### config.mk
export PLATFORM = ihp-sg13g2
export DESIGN_NAME = lfsr_burst_arbiter
export DESIGN_NICKNAME = d
export VERILOG_FILES = /design/src/rtl/lfsr_burst_arbiter.sv
export SDC_FILE = /design/constraint.sdc
export NUM_CORES = 1
export LEC_CHECK = 0
export BUFFER_PORTS_ARGS = -buffer_cell sg13g2_buf_4
export CAP_MARGIN = 20
export CELL_PAD_IN_SITES_DETAIL_PLACEMENT = 0
export CELL_PAD_IN_SITES_GLOBAL_PLACEMENT = 1
export CORE_MARGIN = 20
export CORE_UTILIZATION = 28
export DETAILED_ROUTE_END_ITERATION = 10
export PLACE_DENSITY = 0.65
export SKIP_CTS_REPAIR_TIMING = 1
export SKIP_LAST_GASP = 1
export SLEW_MARGIN = 20
export SYNTH_ARGS = -nofsm -noshare
export SYNTH_HDL_FRONTEND = slang
export SYNTH_SLANG_ARGS = --single-unit
### constraint.sdc
create_clock -name clk_i -period 1.48 [get_ports clk_i]
set_input_delay 0.296 -clock clk_i [delete_from_list [all_inputs] [get_ports clk_i]]
set_output_delay 0.296 -clock clk_i [all_outputs]
set_load 0.02 [all_outputs]
### src/rtl/lfsr_burst_arbiter.sv
// Round-robin arbiter that lends one x^4+x^3+1 LFSR to two burst requesters.
// Words are streamed to one consumer under valid/ready, and completion is pulsed back to the owner.
module lfsr_burst_arbiter #(
    parameter int         LEN_W     = 4,
    parameter logic [3:0] SAFE_SEED = 4'b1111
) (
    input  logic             clk_i,
    input  logic             rst_i,
    input  logic             req_a_i,
    input  logic [3:0]       seed_a_i,
    input  logic [LEN_W-1:0] len_a_i,
    input  logic             req_b_i,
    input  logic [3:0]       seed_b_i,
    input  logic [LEN_W-1:0] len_b_i,
    output logic             gnt_a_o,
    output logic             gnt_b_o,
    output logic [3:0]       w_o,
    output logic             out_valid_o,
    input  logic             out_ready_i,
    output logic             out_owner_o,
    output logic             done_a_o,
    output logic             done_b_o,
    output logic             busy_o
);

    // state | meaning
    // IDLE  | no owner, LFSR holds its last value
    // LOAD  | seed and word count loaded from the granted requester
    // RUN   | words offered to the consumer, step on each accept
    // DONE  | one-cycle completion pulse to the owner
    typedef enum logic [1:0] {IDLE, LOAD, RUN, DONE} state_e;

    localparam logic [LEN_W:0] CNT_FULL = {1'b1, {LEN_W{1'b0}}};
    localparam logic [LEN_W:0] CNT_ONE  = {{LEN_W{1'b0}}, 1'b1};

    state_e           state_q, state_d;
    logic             owner_q;
    logic             last_grant_q;
    logic [3:0]       seed_q;
    logic [LEN_W-1:0] len_q;
    logic [3:0]       w_q;
    logic [LEN_W:0]   cnt_q;

    logic             any_req;
    logic             pick_b;
    logic             accept;
    logic [3:0]       w_step;

    assign any_req = req_a_i | req_b_i;
    // On a tie the requester that did not own the previous burst wins.
    assign pick_b  = req_b_i & (~req_a_i | ~last_grant_q);
    assign accept  = (state_q == RUN) & out_ready_i;
    assign w_step  = {w_q[2:0], w_q[3] ^ w_q[2]};

    always_ff @(posedge clk_i or posedge rst_i) begin
        if (rst_i) begin
            state_q <= IDLE;
        end else begin
            state_q <= state_d;
        end
    end

    always_comb begin
        state_d = state_q;
        case (state_q)
            IDLE:    if (any_req) state_d = LOAD;
            LOAD:    state_d = RUN;
            RUN:     if (accept && cnt_q == CNT_ONE) state_d = DONE;
            DONE:    state_d = IDLE;
            default: state_d = IDLE;
        endcase
    end

    always_comb begin
        busy_o      = (state_q != IDLE);
        out_valid_o = (state_q == RUN);
        gnt_a_o     = busy_o & ~owner_q;
        gnt_b_o     = busy_o & owner_q;
        done_a_o    = (state_q == DONE) & ~owner_q;
        done_b_o    = (state_q == DONE) & owner_q;
        out_owner_o = owner_q;
        w_o         = w_q;
    end

    always_ff @(posedge clk_i or posedge rst_i) begin
        if (rst_i) begin
            owner_q      <= 1'b0;
            last_grant_q <= 1'b1;
            seed_q       <= 4'd0;
            len_q        <= '0;
            w_q          <= SAFE_SEED;
            cnt_q        <= '0;
        end else begin
            case (state_q)
                IDLE: begin
                    if (any_req) begin
                        owner_q      <= pick_b;
                        last_grant_q <= pick_b;
                        seed_q       <= pick_b ? seed_b_i : seed_a_i;
                        len_q        <= pick_b ? len_b_i : len_a_i;
                    end
                end
                LOAD: begin
                    // An all-zero seed would lock the LFSR up.
                    w_q   <= (seed_q == 4'd0) ? SAFE_SEED : seed_q;
                    cnt_q <= (len_q == '0) ? CNT_FULL : {1'b0, len_q};
                end
                RUN: begin
                    if (accept) begin
                        w_q   <= w_step;
                        cnt_q <= cnt_q - CNT_ONE;
                    end
                end
                default: ;
            endcase
        end
    end

endmodule
==> results of run 1 <==
[cell usage after synthesis]
master / n
a21oi_1: 2
mux2_1: 1
nand2_1: 23
buf_16: 1
nor4_1: 3
nor3_1: 6
a21o_1: 4
nand3_1: 7
nand2b_1: 2
nor2_1: 6
and3_1: 3
a22oi_1: 11
nand2b_2: 1
nor2b_1: 3
o21ai_1: 16
nor2_2: 1
buf_8: 4
inv_8: 1
buf_2: 2
inv_1: 11
buf_1: 1
xor2_1: 1
dfrbpq_1: 21
[critical path, delay by kind of cell, from the launching register on]
kind | cells | cell delay (ns)
buf+inv | 3 | 0.27
flops | 1 | 0.22
simple gates | 1 | 0.21
[cells in the final DEF, fill, tap and decap left out, drive strengths merged]
cell type / n
dfrbpq: 21
a21o: 4
nor2: 7
nand2b: 3
inv: 15
nand3: 7
mux2: 1
and3: 3
nor4: 3
nor2b: 3
o21ai: 16
a21oi: 2
buf: 46
nand2: 23
xor2: 1
a22oi: 11
nor3: 6
[registers in the layout, indices dropped and copies added, names as in the netlist]
register	cells
len_q	4
w_o	4
cnt_q	5
last_grant_q	1
seed_q	4
out_owner_o	1
state_q	2
[final timing paths]
path	end	start	depth (start not counted)	slack [ns]
max	out_valid_o	state_q[0]	4	0.30
min	state_q[0]	out_ready_i	3	0.28
max reg2reg	cnt_q[1]	state_q[0]	6	0.37
min reg2reg	len_q[3]	len_q[3]	2	0.30
max in group asynchronous	seed_q[3]	rst_i	3	0.76
min in group asynchronous	len_q[3]	rst_i	2	0.44
[metal layers]
layer	share of wire	track usage	vias up
Metal1	-	-	544
Metal5	0	0	-
Metal3	0.44	0.0573	10
Metal4	0.022	0.00358	0
Metal2	0.53	0.0864	437
[power groups by stage]
stage               registers (uW)  logic (uW)  clock network, uW
floorplan                     1290         844                  0
global placement              1330         988                  0
detailed placement            1340         998                  0
CTS                           1330        1000                263
global route                  1350        1110                288
finish                        1320         989                252
[area by class of cell]
class / instances / area share
clock buffer: 5 / 0.0284
timing repair buffer: 41 / 0.205
multi-input combinational: 90 / 0.327
clock inverter: 3 / 0.00639
sequential: 21 / 0.402
inverter: 12 / 0.0305
[stage by stage]
step                utilization  hold slack [ns]
CTS                       0.356            0.281
global route              0.356            0.278
detailed placement        0.343            0.293
global placement          0.343            0.288
finish                    0.356            0.284
floorplan                     -            0.271
[cell families after synthesis]
group / count (synthesis) / synth area share
buffers and inverters: 20 / 0.115
AOI/OAI and AO/OA: 33 / 0.158
xor gates and xnor gates: 1 / 0.00689
DFF: 21 / 0.488
muxes: 1 / 0.00861
and+or+nand+nor: 55 / 0.223
==> run_results.csv, run 1 <==
group,metric,value,unit
run_status,outcome,"completed",
critical_path,worst_path_max_delay_cell,"dfrbpq_1",
synth,netlist_area,0.00211,sq mm
critical_path,crit_type,"register to output port",
floorplanning,fp.dieW,127,um
power_and_ir_drop,p_seq_frac,0.516,
final_layout,final_net_count,192,
placement,place_hpwl,3270,um
placement,post-place-ws,0.397,ns
clock_network,clkLatencyLatePin,0.19,ns
placement,placed_cell_area,0.00247,sq mm
drt,dr_wl_metal3,1750,um
clock_network,clock_path_buffers,2,
power_and_ir_drop,clockPowerShare,0.098,
drt,antenna_left,0,
power_and_ir_drop,p_sw_frac,0.317,
synth,synth-warning-count,1,
synth,synth_cells,131,
power_and_ir_drop,peakVddDrop,0.00671,V
final_layout,multi_input_area,836,sq um
synth,synth_top_area_frac,0.488,
drt,drc,0,
sta,layout_min_cycle_time,1.18,ns
synth,yosys.area.top_type,"dfrbpq_1",
floorplanning,start_util,0.293,
floorplanning,core,0.00719,sq mm
sta,min_period_over_period,0.797,
hold_path,holdCritPathClass,"input pin to register",
sta,slew-limit-headroom,0.903,
final_layout,drive_above_1_share,0.233,
clock_network,root_buffer,"buf_4",
power_and_ir_drop,power.switching,814,uW
synth,ys_seq_elements,21,
sta,worstMarginPinSlew,0.243,ns
critical_path,crit_chain,"nand2b_2 -> inv_8 -> buf_2 -> buf_4",
power_and_ir_drop,p_per_area,1000,mW/mm^2
grt,track_usage,0.0358,
grt,antenna_found_initial,0,
drt,metal4_length,86,um
placement,placedCellCount,164,
power_and_ir_drop,power,2560,uW
floorplanning,fp.dieH,127,um
clock_network,cts_buffers,5,
grt,grt_max_degree,9,
drt,wl_metal2,2110,um
sta,fanout_violations,0,
drt,via_count,991,
sta,finalWorstSetupSlack,0.300,ns
power_and_ir_drop,pwr-share-comb,0.386,
floorplanning,taps,0,
placement,gp_congestion,0.494,
critical_path,worstPathRequired,1.18,ns
critical_path,critPathArrivalTime,0.88,ns
sta,finalSetupViolCount,0,
synth,yosysSeqAreaShare,0.488,
grt,grt_pass1_wl,6160,um
critical_path,end_kind,"output port",
drt,routed_wl,3950,um
clock_network,cts_tree,"built",
final_layout,fillers,480,
critical_path,cp-start-kind,"register",
drt,wl_per_cell,23.0,um
placement,port_buffers,31,
synth,synth.area.top_cells,"dfrbpq_1 49%, nand2_1 7.9%, o21ai_1 6.9%",
drt,drtIter0Drc,54,
sta,fmax,0.848,GHz
grt,grt-ovfl-total,0,
critical_path,worst-path-max-fanout,6,
clock_network,numClockSinks,21,
clock_network,clkSlewWorstSetupHoldPaths,0.04,ns
drt,vias_per_cell,5.76,
critical_path,critPathMaxStageDelay,0.22,ns
sta,rsz0062_at_grt,"no",
floorplanning,num_rows,22,
sta,fin_setup_tns,0,ns
power_and_ir_drop,p_int,1750,uW
sta,clock_skew,0.00317,ns
final_layout,area_delta_synth_final,21.3,%
sta,hold_violations,0,
drt,drt_first_pass_iters,4,
clock_network,cts_htree_levels,2,
synth,syn_avg_cell_area,16.1,sq um
synth,ys_types,23,
final_layout,seqCellArea,0.00103,sq mm
sta,finalMaxSlewViolations,0,
floorplanning,dieArea,0.0161,sq mm
synth,syn_nets,152,
flow_run,drv_cap,0,
floorplanning,io_pins,32,
final_layout,diodes,0,
grt,grt_pass1_vias,1030,
final_layout,fin_area,0.00256,sq mm
power_and_ir_drop,leakagePower,0.301,uW
final_layout,final_cells,172,
No activity file was read; power rests on OpenSTA's default activity.
==> run 2, diff against run 1 <==
==> constraint.sdc (replaced) <==
create_clock -name clk_i -period 1.1 [get_ports clk_i]
set_input_delay 0.22 -clock clk_i [delete_from_list [all_inputs] [get_ports clk_i]]
set_output_delay 0.22 -clock clk_i [all_outputs]
set_load 0.02 [all_outputs]
==> run_results.csv, run 2 (same netlist as run 1, synthesis figures left out) <==
group,metric,value,unit
clock_network,clkLatencyLatePin,0.19,ns
placement,place_hpwl,3400,um
hold_path,min_delay_path_depth,3,
sta,whs,0.223,ns
clock_network,clock_path_buffers,2,
hold_path,holdCritPathClass,"input pin to register",
clock_network,cts_tree,"built",
sta,worstMarginPinSlew,0.277,ns
placement,port_buffers,31,
final_layout,diodes,0,
critical_path,crit_chain,"nand2b_2 -> inv_8 -> buf_2 -> buf_4",
floorplanning,fp.dieW,127,um
power_and_ir_drop,leakagePower,0.302,uW
critical_path,reg2reg_depth,6,
sta,finalWorstSetupSlack,0.0404,ns
critical_path,cp_num_buf_inv,3,
critical_path,end_kind,"output port",
critical_path,worst_path_max_delay_cell,"dfrbpq_1",
critical_path,cp-start-kind,"register",
sta,rsz0062_at_grt,"yes",
final_layout,largest_reg_flops,5,
drt,wl_per_cell,24.1,um
critical_path,worstPathRequired,0.88,ns
floorplanning,dieArea,0.0161,sq mm
floorplanning,start_util,0.293,
sta,fmax,0.944,GHz
grt,antenna_found_initial,0,
critical_path,critPathMaxStageDelay,0.25,ns
grt,grt_max_degree,9,
drt,via_count,997,
floorplanning,num_rows,22,
drt,drtIter0Drc,58,
sta,hold_violations,0,
final_layout,layout_commonest_cell,"buf_4",
final_layout,fillers,475,
drt,antenna_left,0,
grt,grt_pass1_vias,989,
grt,track_usage,0.0382,
flow_run,drv_cap,0,
grt,grt-ovfl-total,0,
sta,finalSetupViolCount,0,
clock_network,numClockSinks,21,
floorplanning,io_pins,32,
drt,drc,0,
final_layout,area_delta_synth_final,22.0,%
placement,gp_congestion,0.492,
sta,clock_skew,0.00232,ns
final_layout,regMostFlops,"cnt_q",
sta,fanout_violations,0,
power_and_ir_drop,peakVddDrop,0.0106,V
drt,drt_first_pass_iters,4,
final_layout,final_cell_mix,"36 x buf_4, 23 x nand2_1, 21 x dfrbpq_1",
sta,layout_min_cycle_time,1.06,ns
sta,finalMaxSlewViolations,0,
final_layout,drive_above_1_share,0.260,
clock_network,clkSlewWorstSetupHoldPaths,0.04,ns
grt,grt_pass1_wl,6440,um
drt,routed_wl,4180,um
critical_path,cp_top_family,"buffers and inverters",
clock_network,cts_htree_levels,2,
critical_path,critPathArrivalTime,0.84,ns
run_status,outcome,"completed",
clock_network,root_buffer,"buf_4",
floorplanning,core,0.00719,sq mm
final_layout,post-route-util,0.358,
final_layout,final_net_count,193,
floorplanning,fp.dieH,127,um
placement,post-place-ws,0.0791,ns
placement,placed_cell_area,0.00248,sq mm
final_layout,fin_area,0.00257,sq mm
clock_network,cts_buffers,5,
critical_path,worst-path-max-fanout,8,
critical_path,cp.depth,4,
power_and_ir_drop,p_per_area,1360,mW/mm^2
critical_path,crit_type,"register to output port",
sta,slew-limit-headroom,0.889,
floorplanning,taps,0,
sta,min_period_over_period,0.963,
drt,vias_per_cell,5.76,
==> run 2: cell types whose count changed in the layout (fill, tap and decap cells not counted) <==
cell	delta
buf_2	+5
buf_1	-4
==> run 2: report_power, final <==
part / switching [uW] / internal (uW)
logic: 741 / 632
clock network: 169 / 175
registers: 212 / 1570
==> run 2: path summary, 6_finish.rpt <==
check	endpoint	start	slack, ns
min	state_q[0]	out_ready_i	0.22
max reg2reg	cnt_q[1]	state_q[1]	0.09
max in group asynchronous	w_o[2]	rst_i	0.45
max	out_valid_o	state_q[1]	0.04
min in group asynchronous	len_q[3]	rst_i	0.36
min reg2reg	len_q[0]	len_q[0]	0.30
==> run 2: area by class of cell <==
class,count,area (sq um),area share
multi-input combinational,90,836,0.325
inverter,12,78.0,0.0303
clock buffer,5,72.6,0.0282
clock inverter,3,16.3,0.00635
sequential,21,1030,0.400
timing repair buffer,42,541,0.210
==> run 2: worst register-to-register path: cells and delay by family, from the launching register on <==
| kind | cells | stage delay [ns] |
|---|---|---|
| AO/OA/AOI/OAI | 3 | 0.36 |
| flip-flops | 1 | 0.25 |
| buffers and inverters | 2 | 0.18 |
| AND/OR/NAND/NOR | 1 | 0.12 |
==> run 2: through the flow <==
step	cells	power, uW	setup TNS [ns]
floorplan	131	2870	0
global placement	165	3130	0
detailed placement	165	3170	0
CTS	173	3520	-0.0391
global route	173	3740	-0.0178
finish	173	3500	0
==> run 2: layer usage <==
metal	GRT usage	up-vias	wire length, um
Metal1	-	546	-
Metal2	0.103	434	2330
Metal3	0.0550	17	1770
Metal4	0.000596	0	77
Metal5	0	-	0
==> run 3, diff against run 2 <==
--- a/config.mk
+++ b/config.mk
@@ -12,6 +12,7 @@
 export CORE_MARGIN = 20
 export CORE_UTILIZATION = 28
 export DETAILED_ROUTE_END_ITERATION = 10
+export MAX_ROUTING_LAYER = Metal4
 export PLACE_DENSITY = 0.65
 export SKIP_CTS_REPAIR_TIMING = 1
 export SKIP_LAST_GASP = 1
==> run_results.csv, run 3 (same netlist as run 1, synthesis figures left out) <==
group,metric,value,unit
final_layout,diodes,0,
placement,post-place-ws,0.0791,ns
sta,min_period_over_period,0.965,
drt,drt_first_pass_iters,5,
drt,drtIter0Drc,53,
sta,finalMaxSlewViolations,0,
sta,clock_skew,0.00297,ns
power_and_ir_drop,leakagePower,0.302,uW
critical_path,crit_type,"register to output port",
clock_network,clock_path_buffers,2,
run_status,outcome,"completed",
grt,antenna_found_initial,0,
sta,finalSetupViolCount,0,
drt,antenna_left,0,
final_layout,multi_input_area,836,sq um
clock_network,cts_buffers,5,
final_layout,seqCellArea,0.00103,sq mm
clock_network,clkSlewWorstSetupHoldPaths,0.04,ns
drt,drc,0,
final_layout,area_delta_synth_final,22.0,%
sta,rsz0062_at_grt,"yes",
grt,grt_max_degree,9,
critical_path,cp-start-kind,"register",
critical_path,critPathArrivalTime,0.84,ns
hold_path,holdCritPathClass,"input pin to register",
clock_network,clkLatencyLatePin,0.19,ns
sta,whs,0.223,ns
drt,routed_wl,4190,um
sta,layout_min_cycle_time,1.06,ns
floorplanning,start_util,0.293,
final_layout,final_cell_mix,"36 x buf_4, 23 x nand2_1, 21 x dfrbpq_1",
clock_network,cts_htree_levels,2,
grt,grt_pass1_wl,6430,um
final_layout,fillers,475,
power_and_ir_drop,p_per_area,1360,mW/mm^2
final_layout,layout_commonest_cell,"buf_4",
critical_path,worstPathRequired,0.88,ns
grt,grt-ovfl-total,0,
sta,fmax,0.942,GHz
power_and_ir_drop,peakVddDrop,0.0106,V
sta,slew-limit-headroom,0.889,
critical_path,worst-path-max-fanout,8,
drt,vias_per_cell,5.73,
drt,via_count,991,
floorplanning,num_rows,22,
flow_run,drv_cap,0,
placement,gp_congestion,0.606,
clock_network,root_buffer,"buf_4",
floorplanning,fp.dieH,127,um
placement,port_buffers,31,
grt,track_usage,0.0532,
final_layout,regMostFlops,"cnt_q",
final_layout,drive_above_1_share,0.260,
clock_network,numClockSinks,21,
floorplanning,dieArea,0.0161,sq mm
sta,finalWorstSetupSlack,0.0389,ns
drt,wl_per_cell,24.2,um
sta,fanout_violations,0,
final_layout,final_net_count,193,
floorplanning,taps,0,
final_layout,largest_reg_flops,5,
grt,grt_pass1_vias,996,
placement,place_hpwl,3400,um
clock_network,cts_tree,"built",
floorplanning,io_pins,32,
sta,hold_violations,0,
sta,worstMarginPinSlew,0.280,ns
floorplanning,fp.dieW,127,um
critical_path,end_kind,"output port",
floorplanning,core,0.00719,sq mm
sta,fin_setup_tns,0,ns
-- run 3: final timing paths --
kind                                  start           to  slack [ns]  depth (start not counted)
max in group asynchronous             rst_i       w_o[2]        0.45                          3
worst min register to register     len_q[0]     len_q[0]        0.30                          2
worst max-delay path             state_q[1]  out_valid_o        0.04                          4
min in group asynchronous             rst_i     len_q[3]        0.36                          2
worst max register to register   state_q[1]     cnt_q[1]        0.09                          6
worst min-delay path            out_ready_i   state_q[0]        0.22                          3
-- run 3: cell type report --
cell class,instances,area share
Sequential cell,21,0.400
Multi-Input combinational cell,90,0.325
Timing Repair Buffer,42,0.210
Inverter,12,0.0303
Clock buffer,5,0.0282
Clock inverter,3,0.00635
-- run 3: worst max-delay path, stage by stage, from the launching register on --
cell	delay, ns
dfrbpq_1	0.25
nand2b_2	0.12
inv_8	0.04
buf_2	0.12
buf_4	0.12
-- run 3: power breakdown --
group	total, uW	switching, uW	internal (uW)
logic	1370	740	632
clock network	345	169	175
registers	1780	211	1570
total	3490	1120	2370
-- run 3: routing by layer --
metal	wire length, um	global-route usage
Metal2	2340	0.103
Metal3	1750	0.0550
Metal4	102	0.000894
Metal5	0	-
-- run 3: metrics by stage --
stage / cells / power [uW] / utilization / cell area (sq um)
finish: 173 / 3490 / 0.358 / 2570
global route: 173 / 3740 / 0.358 / 2570
CTS: 173 / 3520 / 0.358 / 2570
detailed placement: 165 / 3170 / 0.345 / 2480
global placement: 165 / 3130 / 0.345 / 2480
floorplan: 131 / 2870 / - / 2110
